**src/rtl/tdm_demux4.sv**
```systemverilog
// Receive side of a 4:1 slot-multiplexed lane: tracks slot position from sync,
// stages slots 0..2 and publishes all four channels as one coherent frame.
//
// state (locked, slot) | meaning
// ---------------------+-----------------------------------------------
// 0, x                 | hunting: waiting for first sync, samples dropped
// 1, 0                 | aligned, next strobe is slot 0
// 1, 1..2              | mid-frame, staging into s1/s2
// 1, 3                 | next strobe completes the frame and publishes it
module tdm_demux4 #(
    parameter int W = 1
) (
    input  logic         clk,
    input  logic         rst,
    input  logic         en,
    input  logic         sync,
    input  logic [W-1:0] din,
    output logic [W-1:0] o0,
    output logic [W-1:0] o1,
    output logic [W-1:0] o2,
    output logic [W-1:0] o3,
    output logic         frame_valid,
    output logic         locked,
    output logic         sync_err,
    output logic [7:0]   err_cnt
);

    localparam logic [1:0] SLOT0 = 2'd0;
    localparam logic [1:0] SLOT1 = 2'd1;
    localparam logic [1:0] SLOT2 = 2'd2;
    localparam logic [1:0] SLOT3 = 2'd3;

    logic [1:0]   slot;
    logic [W-1:0] s0;
    logic [W-1:0] s1;
    logic [W-1:0] s2;

    always_ff @(posedge clk or posedge rst) begin
        if (rst) begin
            slot        <= SLOT0;
            locked      <= 1'b0;
            s0          <= '0;
            s1          <= '0;
            s2          <= '0;
            o0          <= '0;
            o1          <= '0;
            o2          <= '0;
            o3          <= '0;
            frame_valid <= 1'b0;
            sync_err    <= 1'b0;
            err_cnt     <= 8'd0;
        end else begin
            frame_valid <= 1'b0;
            sync_err    <= 1'b0;
            if (en) begin
                if (!locked) begin
                    if (sync) begin
                        locked <= 1'b1;
                        s0     <= din;
                        slot   <= SLOT1;
                    end
                end else if (sync) begin
                    // A sync anywhere but slot 0 abandons the partial frame and
                    // realigns on this strobe; s1/s2 get rewritten before next publish.
                    if (slot != SLOT0) begin
                        sync_err <= 1'b1;
                        if (err_cnt != 8'hFF)
                            err_cnt <= err_cnt + 8'd1;
                    end
                    s0   <= din;
                    slot <= SLOT1;
                end else begin
                    case (slot)
                        SLOT0: begin
                            s0   <= din;
                            slot <= SLOT1;
                        end
                        SLOT1: begin
                            s1   <= din;
                            slot <= SLOT2;
                        end
                        SLOT2: begin
                            s2   <= din;
                            slot <= SLOT3;
                        end
                        default: begin
                            o0          <= s0;
                            o1          <= s1;
                            o2          <= s2;
                            o3          <= din;
                            frame_valid <= 1'b1;
                            slot        <= SLOT0;
                        end
                    endcase
                end
            end
        end
    end

endmodule

```
**config.mk**
```make
export PLATFORM = asap7
export DESIGN_NAME = tdm_demux4
export DESIGN_NICKNAME = d
export VERILOG_FILES = /design/src/rtl/tdm_demux4.sv
export SDC_FILE = /design/constraint.sdc
export NUM_CORES = 1
export LEC_CHECK = 0
export BUFFER_PORTS_ARGS = -buffer_cell BUFx4_ASAP7_75t_R
export CORE_UTILIZATION = 50
export CORNER = WC
export CTS_CLUSTER_SIZE = 16
export DETAILED_ROUTE_END_ITERATION = 8
export PLACE_DENSITY_LB_ADDON = 0.15
export SYNTH_ARGS = -nofsm -noshare
export SYNTH_HDL_FRONTEND = slang
export SYNTH_SLANG_ARGS = --single-unit
```
**constraint.sdc**
```tcl
# times in ps, capacitances in fF
create_clock -name clk -period 930 [get_ports clk]
set_clock_uncertainty 20 [all_clocks]
set_input_delay 186 -clock clk [delete_from_list [all_inputs] [get_ports clk]]
set_output_delay 186 -clock clk [all_outputs]
set_load 0.5 [all_outputs]
```
# == Word-level counts from Yosys, hierarchy flattened ==
# Index checks and enable logic that the tools add are counted.
# word_totals
regBits,20
output_inout_bits,15
# classes
n_addsub,1
eq_ne,3
muxes,18
n_bitwise,2
n_reduce_logical,11
# op_table
operator,n
1-bit two-way mux,14
4-bit AND reduction,3
8-bit by 1-bit adder with 8-bit output (second input constant),1
8-bit inequality test (second input constant),1
2-bit two-way mux,3
2-bit one-hot mux with 3 select lines,1
2-bit nonzero test,3
5-bit AND reduction,1
3-bit AND reduction,1
3-bit OR reduction,1
2-bit by 1-bit == test with 1-bit output (second input constant),1
2-bit == test (second input constant),1
2-bit zero test,1
1-bit inverter,2
2-bit AND reduction,1

# == Logic depth before layout (Yosys ltp) ==
# Gate-level depths: netlist of run 1.
# logic_depth
ltp_word,6
mapped_depth,6
depth_no_buf,4

# == Worst setup path before layout of run 1 ==
# Ideal clock, no wire load.
# synth_timing
path_type,input-to-reg
start,input port sync
end,register err_cnt[5]
setup_ps,37.5
arrival_ps,402.8
slack_ps,469.7
path_stages,6
path_cell_list,BUFx6f -> INVx2 -> OR4x1 -> BUFx6f -> OR4x1 -> XNOR2x1
# synth_between
elab_chain_cells,1
# synth_lines
item,line_no,source
start: declaration,16,"input logic sync,"
5-bit AND reduction (no line),n/a,
end signal: assignment,68,err_cnt <= err_cnt + 8'd1;
end: declaration,25,output logic [7:0] err_cnt
# No other way between the ends.
# A chain may end at the register's enable or synchronous reset.

# == Worst setup path after layout of run 1 ==
# layout_timing
start,register locked
end,output port locked
# layout_lines
item,line_no,source
start: declaration,23,"output logic locked,"
start signal: assignment,41,locked <= 1'b0;
start signal: assignment,58,locked <= 1'b1;
# No word-level cell between the ends.

==> impl_metrics.json, run 1 <==
{
  "cts_resized": 0,
  "n_fill_cell": 141,
  "p_comb_share_pct": 37.9,
  "synthToLayoutAreaGrowth_pct": 27.3,
  "multiInputGateArea_um2": 5.26,
  "synth_area_um2": 14.3,
  "port_buffers": 19,
  "gr-total-overflow": 0,
  "start_kind": "register",
  "htreeDepth": 1,
  "synthCells": 97,
  "criticalPathCategory": "reg -> out",
  "clock.fmax_mhz": 2050,
  "rsz0062_at_grt": "no",
  "numClockSinks": 20,
  "synth_cell_types": 26,
  "avgRoutedWirePerCell_um": 1.24,
  "drtPass1Iterations": 2,
  "grtUsagem2_pct": 11.5,
  "routed_wl_um": 215,
  "worstPathArrival_ps": 281,
  "core-area_um2": 27.1,
  "p_seq_share_pct": 47.3,
  "start_util_pct": 52.8,
  "regArea_um2": 7.58,
  "die_height_um": 7.35,
  "cts_buffers": 3,
  "yosysSeqAreaShare_pct": 52.9,
  "cp-end-kind": "output pin",
  "gp_congestion": 0.513,
  "antenna_left": 0,
  "synth_seq_cells": 20,
  "clockRootBuffer": "BUFx2",
  "p_leak_uw": 0.167,
  "vdd_ir_drop_max_v": 0.00258,
  "finalHoldViolations": 0,
  "p_int_uw": 52.0,
  "setup_viol": 0,
  "die_area_um2": 54.1,
  "dr.first_iter.drc_count": 42,
  "row_count": 19,
  "status": "finished, final reports clean",
  "cts_setup_buffers": 0,
  "placed_area_um2": 17.8,
  "cp_max_fo": 6,
  "p_clk_share_pct": 14.7,
  "cts_tree": "done",
  "drc": 0,
  "worstPathRequired_ps": 724,
  "routed_via_density": 5.25,
  "grt_pass1_vias": 883,
  "fin_cells": 174,
  "clock_path_buffers": 2,
  "relSlewSlack_pct": 19.9,
  "finalSetupTns_ps": 0,
  "layout_common_cells": "INVx1 (22), DFFASRHQNx1 (20), TIEHIx1 (20)",
  "track_usage_pct": 5.24,
  "dr_total_vias": 914,
  "m4_usage_pct": 2.09,
  "p_sw_uw": 22.6,
  "tightest_slew_ps": 256,
  "hold_buffers": 0,
  "pwr_density_cell_nw_per_um2": 4100,
  "max_cap_violations": 0,
  "clk_pin_slew_ps": 51,
  "drv_slew": 0,
  "grt_max_degree": 21,
  "min_period_ps": 487,
  "place_hpwl_um": 170,
  "drive_above_1_share_pct": 31.6,
  "hold_path_class": "reg -> reg",
  "dp_cells": 170,
  "busiest_layer": "M2",
  "nets": 142,
  "clk_latency_ps": 65,
  "fp.dieW_um": 7.35,
  "finalCritPeriodShare_pct": 52.4,
  "final_area_um2": 18.2,
  "fin_util_pct": 67.2,
  "ioPinCount": 20,
  "ys_warn_count": 1,
  "p_sw_share_pct": 30.3,
  "m3_usage_pct": 10.2,
  "syn_area_per_cell_um2": 0.148,
  "grt_pass1_wl_um": 363,
  "n_antenna_cell": 0,
  "final_common_cell": "INVx1"
}
==> registers in the layout (all words and copies together), names as in the netlist <==
signal,flops
err_cnt,8
frame_valid,1
locked,1
o0,1
o1,1
o2,1
o3,1
s0,1
s1,1
s2,1
slot,2
sync_err,1
==> synth_stat cells <==
| library cell | n | area [um2] |
|---|---|---|
| AND2x2 | 3 | 0.262 |
| AND2x4 | 1 | 0.146 |
| AND5x1 | 1 | 0.117 |
| AO21x1 | 5 | 0.437 |
| AOI21x1 | 3 | 0.350 |
| AOI22x1 | 1 | 0.146 |
| BUFx2 | 1 | 0.0729 |
| BUFx6f | 2 | 0.292 |
| DFFASRHQNx1 | 20 | 7.58 |
| INVx1 | 22 | 0.962 |
| INVx2 | 2 | 0.117 |
| NAND2x1 | 4 | 0.350 |
| NOR2x1 | 4 | 0.350 |
| NOR3x1 | 1 | 0.160 |
| OA211x2 | 1 | 0.117 |
| OA21x2 | 8 | 0.816 |
| OAI21x1 | 1 | 0.117 |
| OR2x2 | 1 | 0.0875 |
| OR3x1 | 1 | 0.0875 |
| OR4x1 | 7 | 0.714 |
| OR4x2 | 1 | 0.117 |
| OR5x1 | 1 | 0.117 |
| OR5x2 | 2 | 0.262 |
| TIEHIx1 | 1 | 0.0437 |
| XNOR2x1 | 2 | 0.350 |
| XNOR2x2 | 1 | 0.160 |
==> worst max-delay path: stages, from the launching register on <==
cell,delay (ps)
DFFASRHQNx1,122
INVx1,46
BUFx4,48
==> routing by layer <==
layer	vias to the layer above	routed length, um
M1	368	-
M2	490	78
M3	44	106
M7	-	0
M5	0	9
M4	12	20
M6	0	0
==> stage by stage <==
step	total power (uW)	hold slack, ps	setup slack [ps]
2_1_floorplan	52.6	64.1	470
3_3_place_gp	64.2	67.0	430
3_5_place_dp	64.6	68.1	424
4_1_cts	75.4	60.5	444
5_1_grt	77.5	64.3	433
6_report	74.8	58.6	443
==> layout make-up <==
| class | count | area share (%) |
|---|---|---|
| clock buffer | 4 | 2.16 |
| timing repair buffer | 19 | 10.6 |
| inverter | 24 | 5.92 |
| tap | 38 | 6.08 |
| sequential | 20 | 41.6 |
| multi-input combinational | 49 | 28.9 |
| tie | 20 | 4.80 |
==> path summary, 6_finish.rpt <==
path | startpoint | endpoint | slack [ps] | depth (start not counted)
worst min-delay path | s1 | o1 | 59 | 1
worst max register to register | slot[1] | err_cnt[3] | 508 | 4
worst min register to register | s1 | o1 | 59 | 1
min in group asynchronous | rst | err_cnt[2] | 168 | 2
max in group asynchronous | rst | locked | 666 | 2
worst max-delay path | locked | locked | 443 | 2
==> kinds of logic (layout without fill, tap and decap cells) <==
group	after synthesis	in the layout	share of synthesized area, %
xor gates and xnor gates	3	3	3.56
and+or+nand+nor	27	27	19.3
buffers and inverters	27	47	10.1
AOI/OAI and AO/OA	19	19	13.8
DFF	20	20	52.9
other	1	20	0.305
==> power by group through the flow <==
stage / clock network [uW] / registers (uW) / logic [uW]
2_1_floorplan: 0 / 35.0 / 17.5
3_3_place_gp: 0 / 35.9 / 28.3
4_1_cts: 11.3 / 35.4 / 28.7
3_5_place_dp: 0 / 36.0 / 28.6
5_1_grt: 11.7 / 35.9 / 29.9
6_report: 11.0 / 35.4 / 28.4
(Power assumes the default switching activity.)
==> run 2: changes to the inputs <==
- clock period: 930 -> 480 ps (I/O delays scaled with it)
==> run 2 against run 1 <==
First-iteration DRC count decreased by 12%. Flip-flop and latch count unchanged. Die area unchanged. Final area increased by 0.40%. Largest power group unchanged.
==> impl_metrics.json, run 2 (synthesized netlist as in run 1, its figures left out) <==
{
  "drive_above_1_share_pct": 32.1,
  "finalHoldViolations": 0,
  "grt_pass1_vias": 913,
  "die_height_um": 7.35,
  "criticalPathCategory": "reg -> reg",
  "largest_reg_flops": 8,
  "rsz0062_at_grt": "no",
  "core-area_um2": 27.1,
  "status": "finished, final reports clean",
  "layout_common_cells": "INVx1 (22), DFFASRHQNx1 (20), TIEHIx1 (20)",
  "place_hpwl_um": 174,
  "grt_pass1_wl_um": 376,
  "gp_congestion": 0.518,
  "cp-end-kind": "register",
  "port_buffers": 19,
  "gr-total-overflow": 0,
  "relSlewSlack_pct": 20.1,
  "cts_resized": 0,
  "fp.dieW_um": 7.35,
  "p_leak_uw": 0.168,
  "finalSetupTns_ps": 0,
  "finalCritPeriodShare_pct": 88.4,
  "htreeDepth": 1,
  "drc": 0,
  "clock.fmax_mhz": 2360,
  "cts_buffers": 3,
  "clockRootBuffer": "BUFx2",
  "place_ws_ps": 63.1,
  "nets": 143,
  "max_cap_violations": 0,
  "row_count": 19,
  "routed_via_density": 5.62,
  "dr.first_iter.drc_count": 37,
  "clk_latency_ps": 68,
  "start_kind": "register",
  "clk_pin_slew_ps": 50,
  "synthToLayoutAreaGrowth_pct": 27.8,
  "regMostFlops": "err_cnt",
  "drv_slew": 0,
  "grt_max_degree": 21,
  "setup_viol": 0,
  "final_common_cell": "INVx1",
  "power_uw": 146,
  "cp_max_fo": 9,
  "cts_tree": "done",
  "routed_wl_um": 219,
  "tightest_slew_ps": 256,
  "clock_path_buffers": 2,
  "worstPathArrival_ps": 444,
  "vdd_ir_drop_max_v": 0.00398,
  "n_antenna_cell": 0,
  "worstPathRequired_ps": 499,
  "die_area_um2": 54.1,
  "drtPass1Iterations": 2,
  "hold_buffers": 0,
  "avgRoutedWirePerCell_um": 1.25,
  "ioPinCount": 20,
  "start_util_pct": 52.8,
  "pwr_density_cell_nw_per_um2": 7980,
  "setup_slack_ps": 55.5,
  "numClockSinks": 20,
  "reg_top3": "err_cnt: 8 flops, slot: 2 flops",
  "antenna_left": 0,
  "hold_path_class": "in -> reg",
  "min_period_ps": 424,
  "track_usage_pct": 5.60,
  "dr_total_vias": 983,
  "cts_setup_buffers": 0
}
-- run 2: changes by cell type in the layout (fill, tap and decap cells not counted) --
| cell | before | now |
|---|---|---|
| BUFx2 | 3 | 4 |
-- run 2: layout make-up --
class                      count  area, um2
timing repair buffer          20       2.01
tie                           20      0.875
inverter                      24       1.08
tap                           38       1.11
fill                         166       8.84
multi-input combinational     49       5.26
clock buffer                   4      0.394
sequential                    20       7.58
-- run 2: critical path, stage by stage, from the launching register on --
cell,delay [ps]
DFFASRHQNx1,124
AND2x4,47
OR4x1,101
OR4x1,81
XNOR2x1,22
-- run 2: where the power goes --
part / switching [uW] / internal, uW
Combinational: 21.7 / 35.2
Clock: 11.1 / 10.5
Sequential: 11.9 / 55.6
Total: 44.7 / 101
-- run 2: path summary, 6_finish.rpt --
| check | from | endpoint | slack, ps | cells past startpoint |
|---|---|---|---|---|
| setup / recovery | slot[1] | err_cnt[5] | 56 | 4 |
| hold reg to reg | s1 | o1 | 61 | 1 |
| setup reg to reg | slot[1] | err_cnt[5] | 56 | 4 |
| min in group asynchronous | rst | err_cnt[2] | 78 | 2 |
| hold / removal | din | s1 | 49 | 2 |
| max in group asynchronous | rst | err_cnt[1] | 309 | 2 |
-- run 2: layer usage --
metal	up-vias	GRT usage, %	routed length [um]
M2	548	12.6	82
M6	0	0	0
M1	370	-	-
M4	16	2.50	22
M5	0	3.05	12
M7	-	0	0
M3	49	9.74	102
-- run 2: stage by stage --
step           std cells  utilization (%)  instance area, um2  hold slack [ps]
2_1_floorplan        116                -                15.2             64.1
3_3_place_gp         171             66.0                17.9             66.9
3_5_place_dp         171             66.0                17.9             67.1
4_1_cts              175             67.5                18.3             47.4
5_1_grt              175             67.5                18.3             44.0
6_report             175             67.5                18.3             49.3
